==> config.mk <==
export PLATFORM = asap7
export DESIGN_NAME = stack_sequencer
export DESIGN_NICKNAME = d
export VERILOG_FILES = /design/src/rtl/stack_sequencer.sv
export SDC_FILE = /design/constraint.sdc
export NUM_CORES = 1
export LEC_CHECK = 0
export BUFFER_PORTS_ARGS = -buffer_cell BUFx4_ASAP7_75t_R
export CAP_MARGIN = 5
export CORE_MARGIN = 1
export CORE_UTILIZATION = 60
export CORNER = WC
export DETAILED_ROUTE_END_ITERATION = 8
export HOLD_SLACK_MARGIN = 15.0
export PLACE_DENSITY = 0.81
export SKIP_CTS_REPAIR_TIMING = 1
export SLEW_MARGIN = 20
export SYNTH_ARGS = -nofsm -noshare
export SYNTH_HDL_FRONTEND = slang
export SYNTH_SLANG_ARGS = --single-unit
==> constraint.sdc <==
# times in ps, capacitances in fF
create_clock -name Clk -period 1094 [get_ports Clk]
set_clock_uncertainty 20 [all_clocks]
set_input_delay 109.4 -clock Clk [delete_from_list [all_inputs] [get_ports Clk]]
set_output_delay 109.4 -clock Clk [all_outputs]
set_load 3 [all_outputs]
==> src/rtl/stack_sequencer.sv <==
// Return-address stack controller: two requesters (CPU, IRQ) share an 8-entry stack
// through a fixed IDLE -> EXEC -> RESP handshake with IRQ priority and a CPU starvation guard.
module stack_sequencer #(
    parameter int DATA_W = 12,
    parameter int DEPTH  = 8,
    parameter int PTR_W  = 3
) (
    input  logic              Clk,
    input  logic              Reset,
    input  logic              CpuReq,
    input  logic              CpuOp,
    input  logic [DATA_W-1:0] CpuData,
    output logic              CpuAck,
    input  logic              IrqReq,
    input  logic              IrqOp,
    input  logic [DATA_W-1:0] IrqData,
    output logic              IrqAck,
    output logic [DATA_W-1:0] RdData,
    output logic              RdValid,
    output logic [PTR_W-1:0]  SP,
    output logic [PTR_W:0]    Count,
    output logic              Full,
    output logic              Empty,
    output logic              Err,
    output logic [1:0]        ErrCode,
    input  logic              ErrClr
);

    typedef enum logic [1:0] {S_IDLE, S_EXEC, S_RESP} state_t;
    typedef enum logic [1:0] {ERR_NONE = 2'b00, ERR_OVF = 2'b01, ERR_UDF = 2'b10} err_t;

    state_t              state_q;
    err_t                err_code_q;
    logic                owner_irq_q;
    logic                op_q;
    logic [DATA_W-1:0]   data_q;
    logic [PTR_W:0]      count_q;
    logic [1:0]          starve_q;
    logic                err_q;
    logic                cpu_ack_q;
    logic                irq_ack_q;
    logic                rd_valid_q;
    logic [DATA_W-1:0]   rd_data_q;
    logic [DATA_W-1:0]   mem_q [DEPTH];

    logic                full;
    logic                empty;
    logic                grant_cpu;
    logic [PTR_W-1:0]    top_idx;

    assign full      = (count_q == (PTR_W+1)'(DEPTH));
    assign empty     = (count_q == '0);
    assign top_idx   = count_q[PTR_W-1:0] - PTR_W'(1);
    // CPU wins only when IRQ is idle or IRQ has already taken two contested grants in a row
    assign grant_cpu = CpuReq && (!IrqReq || (starve_q == 2'd2));

    // Storage is deliberately not reset; a failed push never writes.
    always_ff @(posedge Clk) begin
        if (!Reset && (state_q == S_EXEC) && !op_q && !full) begin
            mem_q[count_q[PTR_W-1:0]] <= data_q;
        end
    end

    always_ff @(posedge Clk) begin
        if (Reset) begin
            state_q     <= S_IDLE;
            err_code_q  <= ERR_NONE;
            owner_irq_q <= 1'b0;
            op_q        <= 1'b0;
            data_q      <= '0;
            count_q     <= '0;
            starve_q    <= '0;
            err_q       <= 1'b0;
            cpu_ack_q   <= 1'b0;
            irq_ack_q   <= 1'b0;
            rd_valid_q  <= 1'b0;
            rd_data_q   <= '0;
        end else begin
            cpu_ack_q  <= 1'b0;
            irq_ack_q  <= 1'b0;
            rd_valid_q <= 1'b0;
            // A new error raised in EXEC below overrides this clear.
            if (ErrClr) begin
                err_q      <= 1'b0;
                err_code_q <= ERR_NONE;
            end
            case (state_q)
                S_IDLE: begin
                    if (CpuReq || IrqReq) begin
                        owner_irq_q <= !grant_cpu;
                        op_q        <= grant_cpu ? CpuOp : IrqOp;
                        data_q      <= grant_cpu ? CpuData : IrqData;
                        state_q     <= S_EXEC;
                        if (grant_cpu || !CpuReq) starve_q <= '0;
                        else                      starve_q <= starve_q + 2'd1;
                    end
                end
                S_EXEC: begin
                    if (!op_q) begin
                        if (full) begin
                            err_q      <= 1'b1;
                            err_code_q <= ERR_OVF;
                        end else begin
                            count_q <= count_q + (PTR_W+1)'(1);
                        end
                    end else begin
                        if (empty) begin
                            err_q      <= 1'b1;
                            err_code_q <= ERR_UDF;
                        end else begin
                            rd_data_q <= mem_q[top_idx];
                            count_q   <= count_q - (PTR_W+1)'(1);
                        end
                    end
                    cpu_ack_q  <= !owner_irq_q;
                    irq_ack_q  <= owner_irq_q;
                    rd_valid_q <= op_q && !empty;
                    state_q    <= S_RESP;
                end
                S_RESP:  state_q <= S_IDLE;
                default: state_q <= S_IDLE;
            endcase
        end
    end

    assign CpuAck  = cpu_ack_q;
    assign IrqAck  = irq_ack_q;
    assign RdData  = rd_data_q;
    assign RdValid = rd_valid_q;
    assign Count   = count_q;
    assign SP      = empty ? '0 : top_idx;
    assign Full    = full;
    assign Empty   = empty;
    assign Err     = err_q;
    assign ErrCode = err_code_q;

endmodule
# Word level (Yosys, flattened, before mapping)
# Memory sizes are Yosys's and may differ from the RTL's. A register that Yosys moved wholly into a read port is not among the register bits.
# Cells that the tools add are included.
# W data, S select, Z words.
[totals] register_bits=28 mem_bits_rw=96 input_bits=31 elab_cells=67 mem_count=1
[op_classes] addsub=4 n_eq_ne=6 n_mux=21 bitwise_logic=2 reduce_logical=22
[memory_table] name="mem_q" depth=8 width=12 rd=1 rd_ports_with_merged_regs=1 write_ports=1 line_no="44" source="logic [DATA_W-1:0] mem_q [DEPTH];"
[ops] operator="$mux W2" n=7
[ops] operator="$mux W12" n=1
[ops] operator="$mux W4" n=3
[ops] operator="$logic_not A1 Y1" n=8
[ops] operator="$mux W1" n=8
[ops] operator="$ne A2 B2 Y1 const B" n=3
[ops] operator="$reduce_and A3 Y1" n=2
[ops] operator="$logic_and A1 B1 Y1" n=5
[ops] operator="$add A4 B1 Y4 const B" n=1
[ops] operator="$eq A4 B4 Y1 const B" n=1
[ops] operator="$logic_not A4 Y1" n=1
[ops] operator="$pmux W2 S2" n=1
[ops] operator="$sub A4 B1 Y4 const B" n=1
[ops] operator="$logic_or A1 B1 Y1" n=3
[ops] operator="$mux W3" n=1
[ops] operator="$sub A3 B1 Y3 const B" n=1
[ops] operator="$add A2 B1 Y2 const B" n=1
[ops] operator="$eq A2 B1 Y1 const B" n=1
[ops] operator="$eq A2 B2 Y1 const B" n=1
[ops] operator="$logic_not A2 Y1" n=1
[ops] operator="$not A1 Y1" n=2
[ops] operator="$reduce_and A2 Y1" n=1
[ops] operator="$reduce_or A2 Y1" n=1

# Longest topological paths before layout
# Gate-level depths: netlist (run 1).
[logic_depth] depth_word=6 depth_mapped=9

# Worst setup path after synthesis (run 1)
# Ideal clock, no wire load.
[synth_path] path_kind="input -> register" startpoint="input Reset" endpoint="memory mem_q[6][10]" setup_time_ps=28.3 arrival_ps=408.1 required_ps=1045.7 path_slack_ps=637.5 path_stages=6 path_cell_list="BUFx3 OR5x1 BUFx3 NOR3x1 BUFx2 OA21x2"
[synth_via] elab_chain_cells=6
[synth_rtl] element="from (decl)" line_no="9" source="input logic Reset,"
[synth_rtl] element="$logic_not A1 Y1" line_no="59" source="if (!Reset && (state_q == S_EXEC) && !op_q && !full) begin"
[synth_rtl] element="$logic_and A1 B1 Y1 (3 in series)" line_no="59"
[synth_rtl] element="$mux W1" line_no="59"
[synth_rtl] element="$mux W1 (implied by the code)" line_no="60" source="mem_q[count_q[PTR_W-1:0]] <= data_q;"
[synth_rtl] element="to (decl)" line_no="44"
# No other way between the ends.

# Worst setup path after layout (run 1)
[layout_path] startpoint="register count_q[0] (netlist: Count[0])" endpoint="output SP[0]"
[layout_via] elab_chain_cells=2 word_cells_on_any_way=3
[layout_rtl] element="from (decl)" line_no="37" source="logic [PTR_W:0] count_q;"
[layout_rtl] element="from (signal assigned)" line_no="104" source="count_q <= count_q + (PTR_W+1)'(1);"
[layout_rtl] element="from (signal assigned)" line_no="112" source="count_q <= count_q - (PTR_W+1)'(1);"
[layout_rtl] element="$sub A3 B1 Y3 / $logic_not A4 Y1 (equally long branches)" line_no="53, 52"
[layout_rtl] element="$mux W3 *" line_no="131" source="assign SP = empty ? '0 : top_idx;"
[layout_rtl] element="to (decl)" line_no="20" source="output logic [PTR_W-1:0] SP,"
# Every way passes the cells marked *; elsewhere a longest branch is shown, timed or not.

==> impl_metrics.json, run 1 <==
{
  "status": "complete, no violations",
  "dp_hpwl_mm": 1.216,
  "drv_slew": 0,
  "wl_m3_um": 914,
  "vdd_drop_max_v": 0.001061,
  "io_pins": 58,
  "wl_per_cell_um": 2.089,
  "die_h_um": 14.69,
  "drv_cap": 0,
  "row_count": 46,
  "cts_tree": "built",
  "drc": 0,
  "route.vias.total": 6286,
  "cp-start-kind": "register",
  "p_comb_share_pct": 18.9,
  "cts-root-buf": "BUFx4",
  "die_w_um": 14.69,
  "vias_per_cell": 7.267,
  "synth_nets": 790,
  "finalSetupTns_ps": 0,
  "synthFlopType": "DFFHQNx1",
  "grt_max_degree": 65,
  "critPathMaxFanout": 28,
  "setup_viol": 0,
  "drive_above_1_share_pct": 39.07,
  "whs_path_depth": 3,
  "cts.sinks": 136,
  "fillCellCount": 823,
  "cp-end-kind": "output pin",
  "core-area_um2": 156.9,
  "hp-start": "Reset",
  "critPathSlowestCell": "DFFHQNx1",
  "ant_nets": 0,
  "p_seq_share_pct": 46.9,
  "synthArstFlopShare_pct": 0,
  "htreeDepth": 4,
  "power.net_switching_w": 0.00008965,
  "synthCells": 759,
  "grt_remaining_overflow": 0,
  "yosys_warnings": 1,
  "crit_required_ps": 965,
  "relSlewSlack_pct": 25.52,
  "synth_area_um2": 96.55,
  "cp_common_cell": "BUFx2",
  "worst_pin_slew_ps": 238.3,
  "rr_startpoint": "Count[1]$_SDFFE_PP0P_",
  "timing.final.ws_setup_ps": 358.7,
  "hp-class": "input pin to register",
  "place_congestion": 0.5506,
  "internal_power_w": 0.0002665,
  "crit_arrival_ps": 606,
  "grt_usage_pct": 10.71,
  "cp_cell_sequence": "BUFx2 -> INVx1 -> BUFx2 -> NOR2x1 -> BUFx4",
  "ys_types": 30,
  "max_clock_freq_ghz": 1.360,
  "io_buffers": 57,
  "antenna_cells": 0,
  "synth_seq_cells": 136,
  "ys_seq_area_share_pct": 41.08,
  "layout_common_cells": "135 x DFFHQNx1, 127 x NAND2x1, 77 x INVx1",
  "top_layer": "M5",
  "first_iter_violations": 116,
  "dp.cells": 831,
  "cts_buffers": 17,
  "clkLatencyLatePin_ps": 126,
  "clk_pin_slew_ps": 22,
  "grt_pass1_vias": 5982,
  "syn_to_final_growth_pct": 8.396,
  "wl_m2_um": 698,
  "die-area_um2": 215.6,
  "worstRegToRegCells": 6,
  "clkPwrFrac_pct": 34.2,
  "initial_core_util_pct": 61.52,
  "rsz0062_at_grt": "no",
  "clk_path_buf_depth": 2,
  "reg2reg_to": "RdData[7]$_SDFFE_PP0P_",
  "period_minus_slack_ps": 735.3,
  "layoutNonFillerInstCount": 865,
  "path_class": "register to output pin",
  "wl_m4_um": 156,
  "final_common_cell": "DFFHQNx1",
  "r2r_slack_ps": 452,
  "swShare_pct": 25.08,
  "finalNetCount": 792,
  "min_to": "state_q[0]$_SDFFE_PP0P_",
  "drt-total-wl_mm": 1.807,
  "post-route-period-util_pct": 67.21,
  "leakage_nw": 1374,
  "crit_path_max_incr_delay_ps": 147,
  "syn_avg_cell_area_um2": 0.1272,
  "dr.pass1.iters": 4,
  "grt_pass1_wl_mm": 2.884,
  "dpl_worst_slack_ps": 462.2,
  "powerDensity_nw_per_um2": 3416,
  "final_hold_viol_count": 0
}
## per-stage QoR
stage	utilization, %	power, W	cell area (um2)	hold slack, ps
final	66.69	0.0003575	104.7	28.78
after detailed placement	63.02	0.0002382	98.90	59.78
after floorplan	-	0.0002296	96.55	56.69
after global routing	66.69	0.0003667	104.7	21.75
after global placement	63.02	0.0002365	98.90	59.03
after CTS	66.55	0.0003579	104.4	-2.616
## power groups by stage
stage                     Sequential (W)  Clock (W)  Combinational, W
after floorplan                 0.000165          0         0.0000649
after global placement          0.000171          0         0.0000655
after detailed placement        0.000171          0         0.0000667
after CTS                       0.000168   0.000123         0.0000672
after global routing            0.000169   0.000127         0.0000706
final                           0.000168   0.000122         0.0000675
## how the worst max path moves through the flow
stage,from,to,depth (start not counted)
floorplan,Reset,mem_q[6][10]$_DFFE_PP_,6
CTS,Count[0]$_SDFFE_PP0P_,SP[0],5
finish,Count[0]$_SDFFE_PP0P_,SP[0],5
global route,Count[0]$_SDFFE_PP0P_,SP[0],5
global placement,Count[1]$_SDFFE_PP0P_,RdData[3]$_SDFFE_PP0P_,6
detailed placement,Count[1]$_SDFFE_PP0P_,RdData[4]$_SDFFE_PP0P_,6
## metal layers
layer,GRT usage (%),up-vias
M5,2.890,0
M3,21.95,355
M1,-,2500
M2,23.84,3380
M6,0,0
M4,3.331,51
M7,0,-
## synthesized netlist by cell type (3+ instances only)
cell	number	share of area, %
NOR2x1	10	0.91
OA21x2	56	5.9
BUFx2	65	4.9
OR2x2	3	0.27
OA211x2	64	7.7
AO21x1	14	1.3
AND3x1	17	1.5
DFFHQNx1	136	41
OR3x1	4	0.36
XNOR2x2	5	0.83
AND2x2	57	5.2
INVx1	77	3.5
OR4x1	26	2.7
BUFx6f	6	0.91
NAND2x1	127	12
BUFx3	12	1.1
AND4x2	12	1.4
AOI21x1	50	6.0
## critical path, delay by kind of cell, from the launching register on
kind	cells	cell delay [ps]
DFF	1	147
buffers and inverters	4	285
and+or+nand+nor	1	47
## cells by family (layout without fill, tap and decap cells)
logic type | after synthesis | after routing | share of synthesized area, %
xor+xnor | 6 | 6 | 0.9967
flops | 136 | 136 | 41.08
buf+inv | 162 | 176 | 10.51
compound gates | 189 | 189 | 21.62
simple gates | 266 | 266 | 25.79
## flip-flops by register name, indices dropped and copies added, names as in the netlist, 2 cells and up
signal	cells
starve_q	2
state_q	2
Count	4
RdData	12
ErrCode	2
mem_q	96
data_q	12
## final cells by class
| class | instances | area [um2] | area share, % |
|---|---|---|---|
| well taps | 92 | 2.683 | 2.563 |
| clock buffers | 28 | 5.322 | 5.085 |
| inverters | 79 | 3.485 | 3.330 |
| repair buffers | 66 | 6.517 | 6.227 |
| flip-flops and latches | 136 | 39.69 | 37.92 |
| clock inverters | 3 | 0.2187 | 0.2090 |
| multi-input cells | 461 | 46.74 | 44.66 |
Power figures use the tool's default switching activity.
==> run 2: changes to the inputs <==
--- a/config.mk
+++ b/config.mk
@@ -8,11 +8,11 @@
 export BUFFER_PORTS_ARGS = -buffer_cell BUFx4_ASAP7_75t_R
 export CAP_MARGIN = 5
 export CORE_MARGIN = 1
-export CORE_UTILIZATION = 60
+export CORE_UTILIZATION = 54
 export CORNER = WC
 export DETAILED_ROUTE_END_ITERATION = 8
 export HOLD_SLACK_MARGIN = 15.0
-export PLACE_DENSITY = 0.81
+export PLACE_DENSITY = 0.78
 export SKIP_CTS_REPAIR_TIMING = 1
 export SLEW_MARGIN = 20
 export SYNTH_ARGS = -nofsm -noshare
==> constraint.sdc (replaced) <==
# times in ps, capacitances in fF
create_clock -name Clk -period 660 [get_ports Clk]
set_clock_uncertainty 20 [all_clocks]
set_input_delay 66 -clock Clk [delete_from_list [all_inputs] [get_ports Clk]]
set_output_delay 66 -clock Clk [all_outputs]
set_load 3 [all_outputs]
==> run 2 against run 1 <==
Against the previous run: sequential share of layout area shrank 1.1 points; via count grew 2.9%; core utilization shrank 5.5 points; sequential power grew 64%; worst hold slack lost 5.1 ps; final cell count grew 3.4%; first-iteration DRC count grew 38%; combinational power grew 72%; total power grew 77%; die area grew 9.6%; non-clock buffer count grew 22; global-route usage shrank 0.70 points; largest power group unchanged.
==> impl_metrics.json, run 2 (synthesis gave the netlist of run 1 again) <==
{
  "leakage_nw": 1430,
  "drc": 0,
  "die-area_um2": 236.3,
  "hp-start": "ErrClr",
  "clk_pin_slew_ps": 24,
  "grt_usage_pct": 10.01,
  "regArea_um2": 39.69,
  "vdd_drop_max_v": 0.002094,
  "cp-start-kind": "register",
  "multi_input_area_um2": 46.74,
  "largest_register_ffs": 96,
  "clk_path_buf_depth": 2,
  "layout_common_cells": "135 x DFFHQNx1, 127 x NAND2x1, 77 x INVx1",
  "hp-class": "input pin to register",
  "cts_buffers": 17,
  "io_pins": 58,
  "power.total_w": 0.0006319,
  "min_to": "ErrCode[0]$_SDFF_PP0_",
  "first_iter_violations": 160,
  "grt_max_degree": 76,
  "final_common_cell": "DFFHQNx1",
  "cp-end-kind": "output pin",
  "place_congestion": 0.5492,
  "powerDensity_nw_per_um2": 5855,
  "crit_arrival_ps": 495,
  "vias_per_cell": 7.237,
  "worstRegToRegCells": 6,
  "syn_to_final_growth_pct": 11.78,
  "clkLatencyLatePin_ps": 125,
  "fillCellCount": 854,
  "rr_startpoint": "Count[0]$_SDFFE_PP0P_",
  "initial_core_util_pct": 54.71,
  "crit_required_ps": 574,
  "core-area_um2": 176.5,
  "die_w_um": 15.37,
  "grt_pass1_vias": 6023,
  "relSlewSlack_pct": 32.01,
  "cp_top_family": "flip-flops",
  "drv_slew": 0,
  "r2r_slack_ps": 133,
  "grt_remaining_overflow": 0,
  "finalSetupTns_ps": 0,
  "row_count": 49,
  "layoutNonFillerInstCount": 894,
  "dp_hpwl_mm": 1.277,
  "crit_path_max_incr_delay_ps": 133,
  "die_h_um": 15.37,
  "rsz0062_at_grt": "no",
  "grt_pass1_wl_mm": 2.949,
  "status": "complete, no violations",
  "cp_cell_sequence": "INVx1 -> XNOR2x2 -> NOR2x1 -> BUFx4",
  "cts_tree": "built",
  "io_buffers": 57,
  "cts-root-buf": "BUFx4",
  "htreeDepth": 4,
  "whs_path_depth": 5,
  "path_class": "register to output pin",
  "wl_per_cell_um": 2.107,
  "antenna_cells": 0,
  "final_hold_viol_count": 0,
  "finalNetCount": 814,
  "cts.sinks": 136,
  "worst_pin_slew_ps": 217.6,
  "drt-total-wl_mm": 1.884,
  "reg2reg_to": "RdData[6]$_SDFFE_PP0P_",
  "period_minus_slack_ps": 581.0,
  "dr.pass1.iters": 5,
  "route.vias.total": 6470,
  "critPathSlowestCell": "DFFHQNx1",
  "critPathMaxFanout": 13,
  "critPathBufInv": 2,
  "dp.cells": 842,
  "holdWs_ps": 23.65,
  "ant_nets": 0,
  "drv_cap": 0,
  "drive_above_1_share_pct": 40.83,
  "post-route-period-util_pct": 88.03,
  "max_clock_freq_ghz": 1.721,
  "setup_viol": 0
}
[run 2: cell count changes in the layout (fill, tap and decap cells not counted), sizes merged]
cell     change
INV          +3
BUF         +19
CKINVDC      +1
[run 2: worst max path at each step]
stage,start,endpoint,cells after the start
6_report,Count[2]$_SDFFE_PP0P_,SP[2],4
5_1_grt,Count[2]$_SDFFE_PP0P_,SP[2],4
4_1_cts,Count[2]$_SDFFE_PP0P_,SP[2],4
3_5_place_dp,Count[0]$_SDFFE_PP0P_,RdData[4]$_SDFFE_PP0P_,6
3_3_place_gp,Count[0]$_SDFFE_PP0P_,RdData[7]$_SDFFE_PP0P_,6
2_1_floorplan,Count[0]$_SDFFE_PP0P_,RdData[10]$_SDFFE_PP0P_,8
[run 2: report_power, final]
group / total [W] / internal [W] / switching (W)
registers: 0.000275 / 0.000250 / 0.0000252
clock network: 0.000241 / 0.000160 / 0.0000811
logic: 0.000116 / 0.0000625 / 0.0000522
total: 0.000632 / 0.000472 / 0.000158
[run 2: worst reg2reg max path, delay by kind of cell, from the launching register on]
kind,cells,stage delay [ps]
AND/OR/NAND/NOR,5,283
flip-flops,1,123
buffers and inverters,1,77
[run 2: metal layers]
metal  vias up  wire [um]  GRT usage (%)
M5           0         47          2.480
M2        3572        711          21.24
M7           -          0              0
M1        2545          -              -
M4          51        133          3.237
M6           0          0              0
M3         302        991          21.48
[run 2: cell type report]
| cell class | count | area share, % |
|---|---|---|
| Multi-Input combinational cell | 461 | 43.31 |
| Sequential cell | 136 | 36.77 |
| Timing Repair Buffer | 88 | 7.606 |
| Clock buffer | 25 | 5.634 |
| Inverter | 79 | 3.229 |
| Tap cell | 98 | 2.648 |
| Clock inverter | 7 | 0.7971 |
[run 2: metrics by stage]
step | setup slack (ps) | cell area, um2 | utilization, %
after floorplan | 211.5 | 96.55 | -
after global placement | 162.9 | 99.52 | 56.40
after detailed placement | 154.0 | 99.52 | 56.40
after CTS | 83.16 | 106.5 | 60.33
after global routing | 59.70 | 107.9 | 61.16
final | 78.98 | 107.9 | 61.16
==> run 3: changes to the inputs <==
--- a/config.mk
+++ b/config.mk
@@ -5,10 +5,11 @@
 export SDC_FILE = /design/constraint.sdc
 export NUM_CORES = 1
 export LEC_CHECK = 0
+export ABC_AREA = 1
 export BUFFER_PORTS_ARGS = -buffer_cell BUFx4_ASAP7_75t_R
 export CAP_MARGIN = 5
 export CORE_MARGIN = 1
-export CORE_UTILIZATION = 54
+export CORE_UTILIZATION = 55
 export CORNER = WC
 export DETAILED_ROUTE_END_ITERATION = 8
 export HOLD_SLACK_MARGIN = 15.0
==> run 3 against run 2 <==
Against the previous run: routed wire length grew 15%; core utilization grew 3.5 points; non-clock buffer count grew 54; clock power shrank 8.3%; critical path depth grew 2; count of clock-buffer cells in the layout is the same; register-to-register slack lost 21 ps; worst hold slack lost 1.3 ps; global-route usage shrank 0.23 points; final area grew 20%; flip-flop and latch count is the same; fmax shrank 5.4%; critical path type unchanged.
==> impl_metrics.json, run 3 <==
{
  "status": "complete, no violations",
  "dr.pass1.iters": 3,
  "final_common_cell": "DFFHQNx1",
  "clkLatencyLatePin_ps": 123,
  "final_area_um2": 129.4,
  "synthTopCellsByArea": "DFFHQNx1 35%, NOR3x1 11%, NOR2x1 9.1%, OA21x2 6.2%, NAND2x1 6.0%",
  "syn_avg_cell_area_um2": 0.1305,
  "drv_cap": 0,
  "place_congestion": 0.5593,
  "vias_per_cell": 6.954,
  "r2r_slack_ps": 112,
  "drv_slew": 0,
  "cts_buffers": 17,
  "layout_common_cells": "134 x DFFHQNx1, 117 x NOR2x1, 78 x NAND2x1",
  "grt_pass1_vias": 6709,
  "holdWs_ps": 22.32,
  "critPathMaxFanout": 16,
  "clk_path_buf_depth": 2,
  "wl_per_cell_um": 2.007,
  "row_count": 52,
  "crit_required_ps": 574,
  "grt_usage_pct": 9.778,
  "post-route-period-util_pct": 93.03,
  "htreeDepth": 4,
  "powerDensity_nw_per_um2": 5572,
  "power.total_w": 0.0007207,
  "die_w_um": 16.33,
  "synth_nets": 896,
  "finalNetCount": 991,
  "layoutNonFillerInstCount": 1076,
  "io_pins": 58,
  "path_class": "register to output pin",
  "cts-root-buf": "BUFx4",
  "synthTopCellsByCount": "136 x DFFHQNx1, 117 x NOR2x1, 78 x NAND2x1",
  "ant_nets": 0,
  "dp.cells": 983,
  "synthArstFlopShare_pct": 0,
  "syn_to_final_growth_pct": 14.60,
  "setup_viol": 0,
  "hp-class": "input pin to register",
  "placedInstanceArea_um2": 118.4,
  "hp-start": "ErrClr",
  "largest_register_ffs": 96,
  "dp_hpwl_mm": 1.445,
  "final_hold_viol_count": 0,
  "ys_seq_area_share_pct": 35.13,
  "route.vias.total": 7482,
  "drc": 0,
  "synth_area_um2": 112.9,
  "cts_tree": "built",
  "yosysTopAreaCell": "DFFHQNx1",
  "synth_top_area_share_pct": 35.13,
  "yosys_warnings": 1,
  "vdd_drop_max_v": 0.002078,
  "cp-end-kind": "output pin",
  "grt_remaining_overflow": 0,
  "cp-start-kind": "register",
  "initial_core_util_pct": 56.40,
  "rsz0062_at_grt": "no",
  "crit_arrival_ps": 528,
  "cts.sinks": 136,
  "antenna_cells": 0,
  "clk_pin_slew_ps": 22,
  "synthFlopType": "DFFHQNx1",
  "grt_max_degree": 37,
  "synthCells": 865,
  "ys_types": 28,
  "period_minus_slack_ps": 614.0,
  "worst_pin_slew_ps": 242.6,
  "yosysMostFrequentCell": "DFFHQNx1",
  "first_iter_violations": 144,
  "relSlewSlack_pct": 24.17,
  "synth_seq_cells": 136,
  "drt-total-wl_mm": 2.160,
  "core-area_um2": 200.2,
  "leakage_nw": 1568,
  "worstSetupStartpoint": "Count[0]$_SDFFE_PP0P_",
  "max_clock_freq_ghz": 1.629,
  "die-area_um2": 266.5,
  "io_buffers": 57,
  "rr_startpoint": "state_q[0]$_SDFFE_PP0P_",
  "grt_pass1_wl_mm": 3.335,
  "die_h_um": 16.33,
  "drive_above_1_share_pct": 28.09
}
## run 3: cell count changes in the layout (fill, tap and decap cells not counted), moves of 24 or more
cell	previous run	this run
NAND3x1	1	36
NOR2x1	10	117
OR4x1	26	0
NOR3x1	1	74
AO21x1	14	66
AND3x1	17	41
NAND2x1	127	78
AND2x2	57	7
BUFx2	28	72
OA211x2	64	0
OAI21x1	2	27
## run 3: layout make-up
type | count | area (um2)
Sequential cell | 136 | 39.72
Inverter | 63 | 2.872
Multi-Input combinational cell | 600 | 64.95
Clock buffer | 25 | 5.570
Clock inverter | 6 | 0.4957
Fill cell | 983 | 70.80
Timing Repair Buffer | 142 | 12.71
Tap cell | 104 | 3.033
## run 3: path summary, 6_finish.rpt
check	to	cells after the start
setup / recovery	SP[1]	6
hold / removal	ErrCode[1]$_SDFF_PP0_	5
setup reg to reg	mem_q[2][10]$_DFFE_PP_	9
hold reg to reg	CpuAck$_SDFF_PP0_	1
## run 3: report_power, final
part / total, W / internal [W] / switching, W
registers: 0.000297 / 0.000262 / 0.0000345
logic: 0.000202 / 0.0000888 / 0.000112
clock network: 0.000221 / 0.000143 / 0.0000776
## run 3: worst max-delay path, stage by stage, from the launching register on
cell and delay (ps):
DFFHQNx3 140, NAND2x2 51, NOR2x2 36, NAND2x2 37
INVx3 51, NOR2x1 35, BUFx4 49
## run 3: metrics by stage
stage / TNS [ps] / utilization, % / worst slack, ps
after floorplan: 0 / - / 221.2
after global placement: 0 / 59.15 / 122.3
final: 0 / 64.63 / 45.98
after detailed placement: 0 / 59.16 / 120.2
after CTS: -13.79 / 62.19 / -13.79
after global routing: 0 / 64.63 / 26.47
## run 3: layer usage
metal	share of wire, %	global-route usage [%]	routed length, um
M2	42	24.26	909
M3	47	18.39	1020
M4	9.0	3.038	195
M5	1.6	2.092	35
M6	0	0	0
M7	0	0	0
## run 3: kinds of logic (layout without fill, tap and decap cells)
kind of cell	count (synthesis)	after routing	synth area share [%]
AO/OA/AOI/OAI	219	219	20.11
XOR/XNOR	5	5	0.7104
AND/OR/NAND/NOR	376	376	36.72
flip-flops	136	136	35.13
buffers and inverters	129	236	7.324
